===== src/rtl/soi_pkg.sv =====
// Shared types for the signal-of-interest capture path.
// Default widths, record layout and FSM state encoding.
package soi_pkg;

  localparam int SOI_W_D = 8;
  localparam int TS_W_D  = 32;

  typedef struct packed {
    logic [TS_W_D-1:0]  ts;
    logic [SOI_W_D-1:0] val;
  } soi_rec_t;

  typedef enum logic {
    DISABLED = 1'b0,
    RUN      = 1'b1
  } soi_st_t;

endpackage


===== src/rtl/soi_if.sv =====
// Record drain handshake between soi_tx and its consumer.
// The producer drives valid and head fields; the consumer drives ready.
interface soi_if import soi_pkg::*; #(
  parameter int SOI_W = SOI_W_D,
  parameter int TS_W  = TS_W_D
) ();

  logic             rec_valid;
  logic             rec_ready;
  logic [TS_W-1:0]  rec_ts;
  logic [SOI_W-1:0] rec_val;

  modport master (
    output rec_valid,
    output rec_ts,
    output rec_val,
    input  rec_ready
  );

  modport slave (
    input  rec_valid,
    input  rec_ts,
    input  rec_val,
    output rec_ready
  );

endinterface


===== src/rtl/soi_fifo.sv =====
// Synchronous record FIFO; a push while full is taken if a pop
// happens in the same cycle. Occupancy tells full from empty.
module soi_fifo import soi_pkg::*; #(
  parameter int  DEPTH = 8,
  parameter type T     = soi_rec_t
) (
  input  logic                   clk,
  input  logic                   rst_n,
  input  logic                   push,
  input  logic                   pop,
  input  T                       din,
  output T                       dout,
  output logic                   full,
  output logic [$clog2(DEPTH):0] level
);

  localparam int AW = $clog2(DEPTH);

  T               mem [DEPTH];
  logic [AW-1:0]  wp;
  logic [AW-1:0]  rp;
  logic           empty;
  logic           wr;
  logic           rd;

  assign empty = (level == '0);
  assign full  = (level == (AW+1)'(DEPTH));
  assign rd    = pop && !empty;
  assign wr    = push && (!full || rd);
  assign dout  = empty ? '0 : mem[rp];

  always_ff @(posedge clk) begin
    if (wr) mem[wp] <= din;
  end

  always_ff @(posedge clk or negedge rst_n) begin
    if (!rst_n) begin
      wp    <= '0;
      rp    <= '0;
      level <= '0;
    end else begin
      if (wr) wp <= wp + 1'b1;
      if (rd) rp <= rp + 1'b1;
      unique case ({wr, rd})
        2'b10:   level <= level + 1'b1;
        2'b01:   level <= level - 1'b1;
        default: level <= level;
      endcase
    end
  end

endmodule


===== src/rtl/soi_tx.sv =====
// Change-capture front end: timestamps every change of soi while
// enabled and queues {ts, val} records for a host drain.
module soi_tx import soi_pkg::*; #(
  parameter int SOI_W = SOI_W_D,
  parameter int TS_W  = TS_W_D,
  parameter int DEPTH = 8
) (
  input  logic                   clk,
  input  logic                   rst_n,
  input  logic                   en,
  input  logic [SOI_W-1:0]       soi,
  input  logic                   clr_ovf,
  soi_if.master                  rec,
  output logic                   ovf,
  output logic [15:0]            drop_cnt,
  output logic [$clog2(DEPTH):0] level
);

  typedef struct packed {
    logic [TS_W-1:0]  ts;
    logic [SOI_W-1:0] val;
  } rec_t;

  soi_st_t          state;
  soi_st_t          nstate;
  logic [TS_W-1:0]  ts;
  logic [SOI_W-1:0] prev;
  logic             push;
  logic             pop;
  logic             full;
  logic             drop;
  rec_t             din;
  rec_t             dout;

  assign din           = '{ts: ts, val: soi};
  assign rec.rec_valid = (level != '0);
  assign rec.rec_ts    = dout.ts;
  assign rec.rec_val   = dout.val;
  assign pop           = rec.rec_valid && rec.rec_ready;
  assign drop          = push && full && !pop;

  // Entering RUN always logs a baseline so the host knows the start value.
  always_comb begin
    nstate = state;
    push   = 1'b0;
    unique case (state)
      DISABLED: begin
        if (en) begin
          nstate = RUN;
          push   = 1'b1;
        end
      end
      RUN: begin
        if (!en) nstate = DISABLED;
        else     push   = (soi != prev);
      end
    endcase
  end

  always_ff @(posedge clk or negedge rst_n) begin
    if (!rst_n) begin
      state    <= DISABLED;
      ts       <= '0;
      prev     <= '0;
      ovf      <= 1'b0;
      drop_cnt <= '0;
    end else begin
      state <= nstate;
      ts    <= ts + 1'b1;
      if (en) prev <= soi;
      if (clr_ovf) begin
        ovf      <= drop;
        drop_cnt <= {15'd0, drop};
      end else if (drop) begin
        ovf <= 1'b1;
        if (drop_cnt != 16'hFFFF) drop_cnt <= drop_cnt + 1'b1;
      end
    end
  end

  soi_fifo #(
    .DEPTH (DEPTH),
    .T     (rec_t)
  ) u_fifo (
    .clk   (clk),
    .rst_n (rst_n),
    .push  (push),
    .pop   (pop),
    .din   (din),
    .dout  (dout),
    .full  (full),
    .level (level)
  );

endmodule

===== src/flat_wrapper.sv =====
// flat-port wrapper written by rule: the top's interface ports become plain ports
module soi_tx_flat import soi_pkg::*;
#(
  parameter int SOI_W = SOI_W_D,
  parameter int TS_W  = TS_W_D,
  parameter int DEPTH = 8
)
  (clk, rst_n, en, soi, clr_ovf, ovf, drop_cnt, level, rec_rec_valid, rec_rec_ts, rec_rec_val, rec_rec_ready);
  soi_if #(.SOI_W(SOI_W), .TS_W(TS_W)) rec_i ();
  input  logic clk;
  input  logic rst_n;
  input  logic en;
  input  logic [SOI_W-1:0] soi;
  input  logic clr_ovf;
  output logic ovf;
  output logic [15:0] drop_cnt;
  output logic [$clog2(DEPTH):0] level;
  output wire logic [$bits(rec_i.rec_valid)-1:0] rec_rec_valid;
  output wire logic [$bits(rec_i.rec_ts)-1:0] rec_rec_ts;
  output wire logic [$bits(rec_i.rec_val)-1:0] rec_rec_val;
  input wire logic [$bits(rec_i.rec_ready)-1:0] rec_rec_ready;
  assign rec_rec_valid = rec_i.rec_valid;
  assign rec_rec_ts = rec_i.rec_ts;
  assign rec_rec_val = rec_i.rec_val;
  assign rec_i.rec_ready = rec_rec_ready;
  soi_tx #(.SOI_W(SOI_W), .TS_W(TS_W), .DEPTH(DEPTH)) u_core (.clk(clk), .rst_n(rst_n), .en(en), .soi(soi), .clr_ovf(clr_ovf), .rec(rec_i), .ovf(ovf), .drop_cnt(drop_cnt), .level(level));
endmodule

===== config.mk =====
export PLATFORM = asap7
export DESIGN_NAME = soi_tx_flat
export DESIGN_NICKNAME = d
export VERILOG_FILES = /design/src/rtl/soi_pkg.sv /design/src/rtl/soi_if.sv /design/src/rtl/soi_fifo.sv /design/src/rtl/soi_tx.sv /design/src/flat_wrapper.sv
export SDC_FILE = /design/constraint.sdc
export NUM_CORES = 1
export LEC_CHECK = 0
export BUFFER_PORTS_ARGS = -buffer_cell BUFx3_ASAP7_75t_R
export CORE_MARGIN = 1
export CORE_UTILIZATION = 50
export CORNER = BC
export DETAILED_ROUTE_END_ITERATION = 10
export PLACE_DENSITY = 0.69
export SLEW_MARGIN = 20
export SYNTH_ARGS = -nofsm -noshare
export SYNTH_HDL_FRONTEND = slang
export SYNTH_SLANG_ARGS = --single-unit

===== constraint.sdc =====
# times in ps, capacitances in fF
create_clock -name clk -period 290 [get_ports clk]
set_input_delay 43.5 -clock clk [delete_from_list [all_inputs] [get_ports clk]]
set_output_delay 43.5 -clock clk [all_outputs]
set_load 1 [all_outputs]

* Word level (Yosys, flattened, before mapping)
Memory sizes are Yosys's and may differ from the RTL's. Index checks and enable logic that the tools add are counted.
Word-level totals: bits in registers 68, bits in latches 0, bits in writable memories 320, ROM bits 0, bits of input ports 13, output and inout port bits 62, word-level logic and storage cells 48, memories kept 1
Memory list:
- u_core.u_fifo.mem | depth 8, width 40, rd ports 1, clocked after Yosys merged registers in 0, wr ports 1, line soi_fifo.sv:19 | T mem [DEPTH];
Cells by class: add/sub/neg operators 6, multiply operators 0, divide/modulo/power cells 0, order comparisons 0, eq/ne operators 5, shift-type cells 0, muxes and demuxes 12, bitwise gates (word level) 1, reduce and logical (&&, ||, !) cells 15
Operators with widths (count):
- 16-bit 2-to-1 mux | 3
- 40-bit 2-to-1 mux | 1
- 32-bit by 1-bit adder with 32-bit output, second input constant | 1
- 16-bit by 1-bit adder with 16-bit output, second input constant | 1
- 16-bit inequality test, second input constant | 1
- 8-bit inequality test | 1
- 4-bit case mux with 2 select lines | 1
- 3-bit by 1-bit adder with 3-bit output, second input constant | 2
- 1-bit 2-to-1 mux | 6
- 2-bit nonzero test | 3
- 1-bit logical AND | 5
- 4-bit by 1-bit adder with 4-bit output, second input constant | 1
- 4-bit == test, second input constant | 1
- 4-bit zero test | 1
- 4-bit nonzero test | 1
- 4-bit by 1-bit subtractor with 4-bit output, second input constant | 1
- 1-bit zero test | 3
- 2-bit by 1-bit == test with 1-bit output, second input constant | 1
- 2-bit == test, second input constant | 1
- 1-bit case mux with 2 select lines | 1
- 2-bit AND reduction | 1
- 1-bit logical OR | 1
- 1-bit NOT | 1

* Depth between registers and ports, before layout
Gate-level depths: netlist of run 1.
depth after elaboration 7, gate-level depth with buffers 10, mapped depth without buffers 9

* Hierarchy
A second synthesis of run 1 with hierarchy kept.
Unflattened totals: cells, all modules 2044, area, all modules 272.996 um2
By module, submodules not included:
- soi_fifo | instances 1, cells each 1774, area each 230.656 um2, sequential area each 97.103 um2
- soi_tx | instances 1, cells each 270, area each 42.340 um2, sequential area each 21.987 um2

* Worst setup path after synthesis of run 1
Ideal clock, no wire load.
kind register -> register, from register u_core.ts[4], to register u_core.ts[31], setup time 14.7 ps, arrival time 271.4 ps, required time 275.3 ps, path slack 3.9 ps, stages on the path, launching flop included 9, path buffers 2, clock period less this slack 286.1 ps, path through DFFASRHQNx1 BUFx6f OR5x1 OR5x1 OR3x1 BUFx6f OR4x1 OR5x1 XOR2x2
Between the ends: cells in the longest elaborated chain, start to end 1
RTL lines:
- start, declared | line soi_tx.sv:26 | logic [TS_W-1:0] ts;
- start signal, assigned | line soi_tx.sv:69 | ts <= ts + 1'b1;
- 32-bit by 1-bit adder with 32-bit output | line soi_tx.sv:69
No other way between the ends. A chain may end at the register's enable or synchronous reset.

* Worst setup path in the final report of run 1
from register u_core.u_fifo.rp[1], to output rec_rec_ts[13]
Between the ends: cells in the longest elaborated chain, start to end 2
RTL lines:
- start, declared | line soi_fifo.sv:21 | logic [AW-1:0] rp;
- start signal, assigned | line soi_fifo.sv:43 | if (rd) rp <= rp + 1'b1;
- memory 8 x 40 bit
- 40-bit 2-to-1 mux | line soi_fifo.sv:30 | assign dout = empty ? '0 : mem[rp];
- end, declared | line flat_wrapper.sv:19 | output wire logic [$bits(rec_i.rec_ts)-1:0] rec_rec_ts;
No other way between the ends.

==> results of run 1 <==
[cells in the final DEF (no fill, tap or decap), types with 6 or more instances in the layout]
| cell type | netlist | final |
|---|---|---|
| NOR2x1 | 48 | 48 |
| INVx1 | 195 | 194 |
| BUFx16f | 0 | 19 |
| OAI21x1 | 9 | 9 |
| OR3x1 | 92 | 92 |
| BUFx4f | 0 | 8 |
| NAND2x1 | 298 | 295 |
| OR5x1 | 9 | 8 |
| DFFHQNx1 | 320 | 320 |
| OR4x1 | 15 | 15 |
| AOI21x1 | 133 | 133 |
| BUFx6f | 2 | 29 |
| DFFASRHQNx1 | 68 | 68 |
| BUFx2 | 179 | 20 |
| AND5x1 | 12 | 10 |
| BUFx12f | 0 | 18 |
| AO21x1 | 82 | 82 |
| AND3x1 | 35 | 35 |
| OA211x2 | 162 | 162 |
| BUFx3 | 0 | 130 |
| OA21x2 | 139 | 139 |
| OR2x2 | 6 | 6 |
| TIEHIx1 | 1 | 68 |
| XOR2x2 | 25 | 25 |
| XNOR2x2 | 27 | 27 |
| AND2x2 | 183 | 183 |
| AND4x1 | 10 | 8 |
[per-stage QoR]
step           cell area [um2]  hold slack [ps]  power, uW  setup TNS, ps  setup WS (ps)
2_1_floorplan              273             26.6       8170              0           3.91
3_3_place_gp               281             36.1       9010              0           20.9
3_5_place_dp               281             36.5       9060              0           21.5
4_1_cts                    295             5.06      10800           -613          -18.4
5_1_grt                    297             2.71      11300           -925          -27.2
6_report                   297             5.38      10900           -588          -20.4
[worst paths after layout]
| kind | to | slack, ps | cells past startpoint |
|---|---|---|---|
| worst max-delay path | rec_rec_ts[13] | -20 | 6 |
| worst min-delay path | u_core.ts[22]$_DFF_PN0_ | 5 | 2 |
| worst max register to register | u_core.ts[31]$_DFF_PN0_ | 19 | 6 |
| worst min register to register | u_core.u_fifo.mem[2][37]$_DFFE_PP_ | 36 | 1 |
| max in group asynchronous | u_core.ts[19]$_DFF_PN0_ | 219 | 3 |
| min in group clk | u_core.u_fifo.mem[2][7]$_DFFE_PP_ | 7 | 3 |
[metal layers]
metal,vias to the layer above,routed length [um],track usage [%]
M5,0,74,1.01
M4,75,521,1.57
M3,1003,2850,22.1
M7,-,0,0
M1,6899,-,-
M6,0,0,0
M2,10200,2250,25.9
[what timing repair did]
| item | CTS | global route |
|---|---|---|
| setup endpoints to repair | 40 | 40 |
| hold buffers | 16 | 0 |
| resized for setup | 62 | 32 |
| gates cloned | 12 | 9 |
| setup buffers | 10 | 0 |
| pin swaps | 11 | 20 |
| endpoints found under the hold margin | 48 | 0 |
[state kept, by name, summed over array words and instances, names as in the netlist]
| signal | flops |
|---|---|
| u_core.u_fifo.mem | 320 |
| u_core.ts | 32 |
| u_core.drop_cnt | 16 |
| u_core.prev | 8 |
| u_core.u_fifo.level | 4 |
| u_core.u_fifo.rp | 3 |
| u_core.u_fifo.wp | 3 |
| u_core.ovf | 1 |
| u_core.state | 1 |
[kinds of logic (layout without fill, tap and decap cells)]
kind of cell,Yosys count,after routing,share of synthesized area [%]
AOI/OAI and AO/OA,530,530,21.4
xor gates and xnor gates,52,52,3.08
adders and majority gates,1,1,0.0755
buffers and inverters,376,435,8.09
DFF,388,388,44.0
other,1,68,0.0162
and+or+nand+nor,709,709,23.3
[where the power goes]
part / internal, uW / total (uW) / switching (uW)
clock: 775 / 1500 / 722
sequential: 3590 / 4150 / 563
combinational: 2930 / 5270 / 2340
[layout make-up]
type | count | share of cell area, %
timing repair buffer | 203 | 7.74
clock buffer | 30 | 2.65
tap | 170 | 1.67
inverter | 195 | 2.88
multi-input combinational | 1292 | 43.7
tie | 68 | 1.00
sequential | 388 | 40.1
clock inverter | 7 | 0.270
[worst reg2reg max path, delay by kind of cell (launching register included)]
kind	cells	stage delay, ps
DFF	1	43
and+or+nand+nor	5	189
xor gates and xnor gates	1	25
==> qor.yml, run 1 <==
outcome: "finished with violations"
violations: "negative setup slack"
cts-root-buf: "BUFx8"
ant_nets: 0
vias_per_cell: 7.74
via_count: 18200
rows: 85
seqCellArea_um2: 119
setup_viol: 40
cap_viol_max_count: 0
synth_top_cells_by_area: "DFFHQNx1, NAND2x1, DFFASRHQNx1"
cp_max_fo: 28
ir_worst_vdd_uv: 10900
worst_setup_path_start_kind: "flop"
die-area_um2: 638
grt_pass1_wl_mm: 8.73
coreArea_um2: 533
drcViolationCount: 0
die_h_um: 25.3
grt.overflow.total: 0
synthDistinctLibCells: 29
period_minus_slack_ps: 310
syn_area_per_cell_um2: 0.131
clkTransAtPathRegs_ps: 16
start_util_pct: 50.7
cts_buffers: 21
multiInputGateArea_um2: 130
p_per_area_nw_per_um2: 36700
ios: 75
critPathMaxStageDelay_ps: 52
synth_commonest_cells: "DFFHQNx1, NAND2x1, INVx1, AND2x2, BUFx2"
finalClockSkew_ps: 8.71
gp_routability_congestion: 0.558
path_delay_family: "buffers and inverters"
hpwl_mm: 3.35
max_freq_ghz: 3.22
slew_headroom_pct: 35.2
cp.required_ps: 247
crit_start: "u_core.u_fifo.rp[1]$_DFFE_PN0P_"
synth-seq-cells: 388
antennaDiodeCount: 0
crit_type: "flop to output pin"
routed_wl_mm: 5.70
path_buf_inv: 3
ys.flop_type: "DFFHQNx1"
clock_sinks: 388
final_cell_count_no_fill: 2353
dr.first_iter.drc_count: 273
cts_buffer_depth: 3
tightest_slew_ps: 207
synthArstFlopShare_pct: 17.5
wl_per_cell_um: 2.42
rsz0062_at_grt: "true"
clock_latency_ps: 71
nFillCells: 2680
yosysTopAreaCellShare_pct: 34.5
gr-usage-all-layers_pct: 10.5
fin_crit_sh_pct: 107
h-tree-depth: 1
yosysMostFrequentCell: "DFFHQNx1"
cts_tree: "built"
reg2reg_from: "u_core.ts[1]$_DFF_PN0_"
first_pass_iters: 4
port_buffers: 74
syn-cell-area_um2: 270
post-route-worst-setup-slack_ps: -20.4
drive_gt1_share_pct: 36.4
fin_util_pct: 55.8
min_path_type: "input pin to asynchronous set/reset pin"
worst_path_most_repeated_cell: "BUFx3"
first_global_vias: 16400
synth_top_area_cell: "DFFHQNx1"
worst_path_max_delay_cell: "DFFASRHQNx1"
arrival_ps: 267
area_growth_pct: 9.92
syn_inst: 2057
cp_cell_sequence: "BUFx3, BUFx16f, OA211x2, OR3x1, AND3x1, BUFx3"
slew_violations: 0
hold_viol: 0
dieWidth_um: 25.3
power_leakage_uw: 0.189
crit_path_end_kind: "output pin"
dp.cells: 2271
ys_warn_count: 1
ys_seq_area_share_pct: 44.0
grt_max_degree: 63
fin_nets: 2183
Power figures use the tool's default switching activity.
==> run 2, diff against run 1 <==
PLACE_DENSITY = not set   (was 0.69)
PLACE_DENSITY_LB_ADDON = 0.1   (was not set)
==> run 2 against run 1 <==
Sequential power hardly changed; first-iteration DRC count is 46% higher; the run still ends with negative setup slack unresolved; non-clock buffer count is 2 higher; final cell count hardly changed; critical path type unchanged; via count is 0.59% higher; utilization is 0.33 points higher; largest power group unchanged.
==> qor.yml, run 2 (synthesis results as in run 1) <==
outcome: "finished with violations"
violations: "negative setup slack"
hold_viol: 0
cts_tree: "built"
cts_buffer_depth: 3
worst_path_most_repeated_cell: "BUFx6f"
fin_crit_sh_pct: 106
min_path_type: "input pin to flop"
top_regs: "u_core.u_fifo.mem (320), u_core.ts (32), u_core.drop_cnt (16)"
vias_per_cell: 7.78
critPathMaxStageDelay_ps: 43
finalClockSkew_ps: 9.30
port_buffers: 74
final_cell_mix: "DFFHQNx1, NAND2x1, INVx1, AND2x2, OA211x2"
area_growth_pct: 10.6
rsz0062_at_grt: "true"
ios: 75
slew_headroom_pct: 63.2
clkTransAtPathRegs_ps: 16
crit_path_end_kind: "output pin"
ir_worst_vdd_uv: 8710
cp_max_fo: 12
regMostFlops: "u_core.u_fifo.mem"
pre_cts_ws_ps: 19.2
period_minus_slack_ps: 307
cts_buffers: 21
worst_path_max_delay_cell: "DFFASRHQNx1"
fin_nets: 2185
wl_per_cell_um: 2.51
first_pass_iters: 4
p_per_area_nw_per_um2: 36900
via_count: 18300
cp_cell_sequence: "BUFx6f, BUFx6f, BUFx12f, NAND2x1, OA211x2, OR3x1, AND3x1, BUFx3"
drcViolationCount: 0
power_leakage_uw: 0.190
cts-root-buf: "BUFx8"
layout_commonest_cell: "DFFHQNx1"
drive_gt1_share_pct: 36.7
largest_reg_flops: 320
gr-usage-all-layers_pct: 10.8
ant_nets: 0
h-tree-depth: 1
clock_sinks: 388
design_area_um2: 299
gp_routability_congestion: 0.551
arrival_ps: 264
grt.overflow.total: 0
nFillCells: 2814
hold_ws_ps: 3.83
setup_viol: 40
multiInputGateArea_um2: 130
max_freq_ghz: 3.25
clock_latency_ps: 72
slew_violations: 0
antennaDiodeCount: 0
cap_viol_max_count: 0
tightest_slew_ps: 118
routed_wl_mm: 5.91
die-area_um2: 638
seqCellArea_um2: 119
worst_setup_path_start_kind: "flop"
crit_type: "flop to output pin"
grt_pass1_wl_mm: 8.86
rows: 85
first_global_vias: 15900
die_h_um: 25.3
start_util_pct: 50.7
coreArea_um2: 533
post-route-worst-setup-slack_ps: -17.3
cp.required_ps: 247
placed_cell_area_um2: 281
dr.first_iter.drc_count: 398
grt_max_degree: 49
hpwl_mm: 3.34
p_total_uw: 11000
setup_tns_ps: -505
dieWidth_um: 25.3
-- run 2: cell types whose count changed in the layout (fill, tap and decap cells not counted), moves of 3 or more --
cell,before,now
BUFx24,1,4
BUFx4f,8,5
NAND2x1,295,290
BUFx4,0,3
NAND2x2,3,8
-- run 2: final timing paths --
check / to / start / cells past startpoint / slack (ps)
max: rec_rec_ts[14] / u_core.u_fifo.rp[0]$_DFFE_PN0P_ / 8 / -17
min: u_core.u_fifo.mem[5][7]$_DFFE_PP_ / soi[7] / 3 / 4
max reg2reg: u_core.ts[31]$_DFF_PN0_ / u_core.ts[0]$_DFF_PN0_ / 6 / 18
min reg2reg: u_core.u_fifo.mem[2][15]$_DFFE_PP_ / u_core.u_fifo.mem[2][15]$_DFFE_PP_ / 1 / 36
max in group asynchronous: u_core.drop_cnt[4]$_DFFE_PN0P_ / rst_n / 4 / 238
min in group asynchronous: u_core.ts[10]$_DFF_PN0_ / rst_n / 4 / 7
-- run 2: metrics by stage --
| stage | cells | utilization (%) |
|---|---|---|
| after floorplan | 2124 | - |
| after CTS | 2349 | 55.9 |
| after global routing | 2355 | 56.1 |
| after global placement | 2271 | 52.7 |
| final | 2355 | 56.1 |
| after detailed placement | 2271 | 52.7 |
-- run 2: timing repair --
action                     4_1_cts  5_1_grt
cloned                          22        3
gates resized for setup         70       14
pin swaps                       14       13
hold buffers                    14        2
setup buffers                    5        1
setup endpoints to repair       40       40
hold endpoints to repair        49        2
-- run 2: power breakdown --
group          switching, uW  internal (uW)  total, uW  leakage, uW
registers                563           3590       4150       0.0554
clock network            734            818       1550      0.00867
logic                   2370           2960       5320        0.126
-- run 2: layer usage --
metal	wire, um	global-route usage, %	part of all wire [%]	vias up
M1	-	-	-	6903
M2	2500	28.0	42	10400
M3	2820	21.7	48	925
M4	480	1.65	8.1	85
M5	99	1.32	1.7	0
M6	0	0	0	0
M7	0	0	0	-
-- run 2: layout make-up --
| cell class | instances | share of cell area, % |
|---|---|---|
| clock inverters | 7 | 0.356 |
| tie cells | 68 | 0.995 |
| multi-input cells | 1292 | 43.6 |
| inverters | 195 | 2.87 |
| clock buffers | 30 | 2.76 |
| repair buffers | 205 | 7.97 |
| well taps | 170 | 1.66 |
| flip-flops and latches | 388 | 39.8 |
-- run 2: critical path, delay by kind of cell, from the launching register on --
family                 cells  cell delay (ps)
AO/OA/AOI/OAI              1               26
AND/OR/NAND/NOR            3               43
buffers and inverters      4               70
flip-flops                 1               43
==> run 3, diff against run 2 <==
--- a/config.mk
+++ b/config.mk
@@ -12,2 +12,3 @@
 export DETAILED_ROUTE_END_ITERATION = 10
+export MAX_ROUTING_LAYER = M5
 export PLACE_DENSITY_LB_ADDON = 0.1
--- a/constraint.sdc
+++ b/constraint.sdc
@@ -4,2 +4,2 @@
 set_output_delay 43.5 -clock clk [all_outputs]
-set_load 1 [all_outputs]
+set_load 0.5 [all_outputs]
==> run 3 against run 2 <==
The flow still finishes with violations (negative setup slack); sequential cell count is the same; fmax is 2.1% lower; combinational power rose by 3%; final area rose by 1.1%; largest cell class unchanged; first-iteration DRC count fell by 14%; setup slack got worse by 6.7 ps.
==> qor.yml, run 3 (synthesis results as in run 1) <==
vias_per_cell: 7.67
hold_ws_ps: 4.46
cap_viol_max_count: 0
min_path_type: "input pin to asynchronous set/reset pin"
crit_path_end_kind: "output pin"
crit_type: "flop to output pin"
ios: 75
power_leakage_uw: 0.194
dr.first_iter.drc_count: 342
die_h_um: 25.3
outcome: "finished with violations"
grt_max_degree: 49
path_buf_inv: 4
design_area_um2: 302
p_per_area_nw_per_um2: 36800
drive_gt1_share_pct: 37.6
clkTransAtPathRegs_ps: 16
placed_cell_area_um2: 281
drcViolationCount: 0
clock_latency_ps: 74
nFillCells: 2795
dp.cells: 2270
r2r-end: "u_core.ts[31]$_DFF_PN0_"
area_growth_pct: 11.8
critPathMaxStageDelay_ps: 44
wl_per_cell_um: 2.51
routed_wl_mm: 6.00
cp.required_ps: 247
first_global_vias: 16400
reg2reg_from: "u_core.ts[0]$_DFF_PN0_"
layout_commonest_cell: "DFFHQNx1"
cts_tree: "built"
start_util_pct: 50.7
regMostFlops: "u_core.u_fifo.mem"
worst_path_max_delay_cell: "DFFASRHQNx1"
port_buffers: 74
top_regs: "u_core.u_fifo.mem (320), u_core.ts (32), u_core.drop_cnt (16)"
rsz0062_at_grt: "true"
cp_cell_sequence: "BUFx3, BUFx10, BUFx6f, NAND2x1, OA211x2, OR3x1, OA211x2, BUFx3"
rows: 85
final_cell_mix: "DFFHQNx1, NAND2x1, INVx1, AND2x2, OA211x2"
tightest_slew_ps: 132
max_freq_ghz: 3.19
largest_reg_flops: 320
antennaDiodeCount: 0
gr-usage-all-layers_pct: 14.3
coreArea_um2: 533
post-route-worst-setup-slack_ps: -23.9
crit_start: "u_core.u_fifo.rp[0]$_DFFE_PN0P_"
slew_violations: 0
cts_buffer_depth: 3
hold_viol: 0
worst_setup_path_start_kind: "flop"
cts-root-buf: "BUFx8"
grt.overflow.total: 0
violations: "negative setup slack"
fin_nets: 2214
die-area_um2: 638
h-tree-depth: 1
via_count: 18300
slew_headroom_pct: 58.7
dieWidth_um: 25.3
fin_crit_sh_pct: 108
ir_worst_vdd_uv: 12400
setup_viol: 40
period_minus_slack_ps: 314
final_cell_count_no_fill: 2385
ff2ff_setup_slack_ps: 9
ff2ff_path_depth: 6
gp_routability_congestion: 0.596
path_delay_family: "buffers and inverters"
clock_sinks: 388
ant_nets: 0
grt_pass1_wl_mm: 9.07
arrival_ps: 270
hpwl_mm: 3.39
cts_buffers: 21
cp_max_fo: 6
finalClockSkew_ps: 10.6
first_pass_iters: 4
==> run 3: cell type report <==
class	count	area, um2	share of cell area [%]
clock buffers	31	7.73	2.56
clock inverters	7	0.627	0.207
inverters	195	8.59	2.84
multi-input cells	1292	130	43.1
flip-flops and latches	388	119	39.4
well taps	170	4.96	1.64
tie cells	68	2.97	0.984
repair buffers	234	28.1	9.30
==> run 3: power breakdown <==
part	switching (uW)	internal, uW
clock network	731	750
logic	2360	3130
registers	563	3590
==> run 3: stage by stage <==
step,power (uW),TNS (ps),utilization (%),setup slack (ps)
finish,11100,-821,56.7,-23.9
floorplan,8120,0,-,3.91
detailed placement,9030,0,52.7,9.68
global route,11500,-1169,56.7,-32.3
CTS,10900,-727,56.0,-22.3
global placement,8990,0,52.7,13.3
==> run 3: timing repair <==
action	CTS	global route
hold endpoints to repair	90	0
hold buffers	22	0
setup buffers	14	15
setup endpoints to repair	41	42
gates resized for setup	80	40
pin swaps	12	26
cloned	25	5
==> run 3: worst max path at each step <==
stage	slack, ps	depth (start not counted)	endpoint
2_1_floorplan	4	8	u_core.ts[31]$_DFF_PN0_
3_3_place_gp	13	6	u_core.ts[31]$_DFF_PN0_
3_5_place_dp	10	6	u_core.ts[31]$_DFF_PN0_
4_1_cts	-22	8	rec_rec_val[2]
5_1_grt	-32	9	rec_rec_ts[29]
6_report	-24	8	rec_rec_val[3]
==> run 3: metal layers <==
metal | global-route usage (%) | routed length (um)
M7 | - | 0
M6 | - | 0
M5 | 1.18 | 87
M4 | 1.68 | 472
M3 | 22.3 | 2890
M2 | 28.3 | 2540
==> run 3: tightest hold or removal path: stages <==
cell	delay, ps
BUFx2	11
BUFx3	14
BUFx6f	26
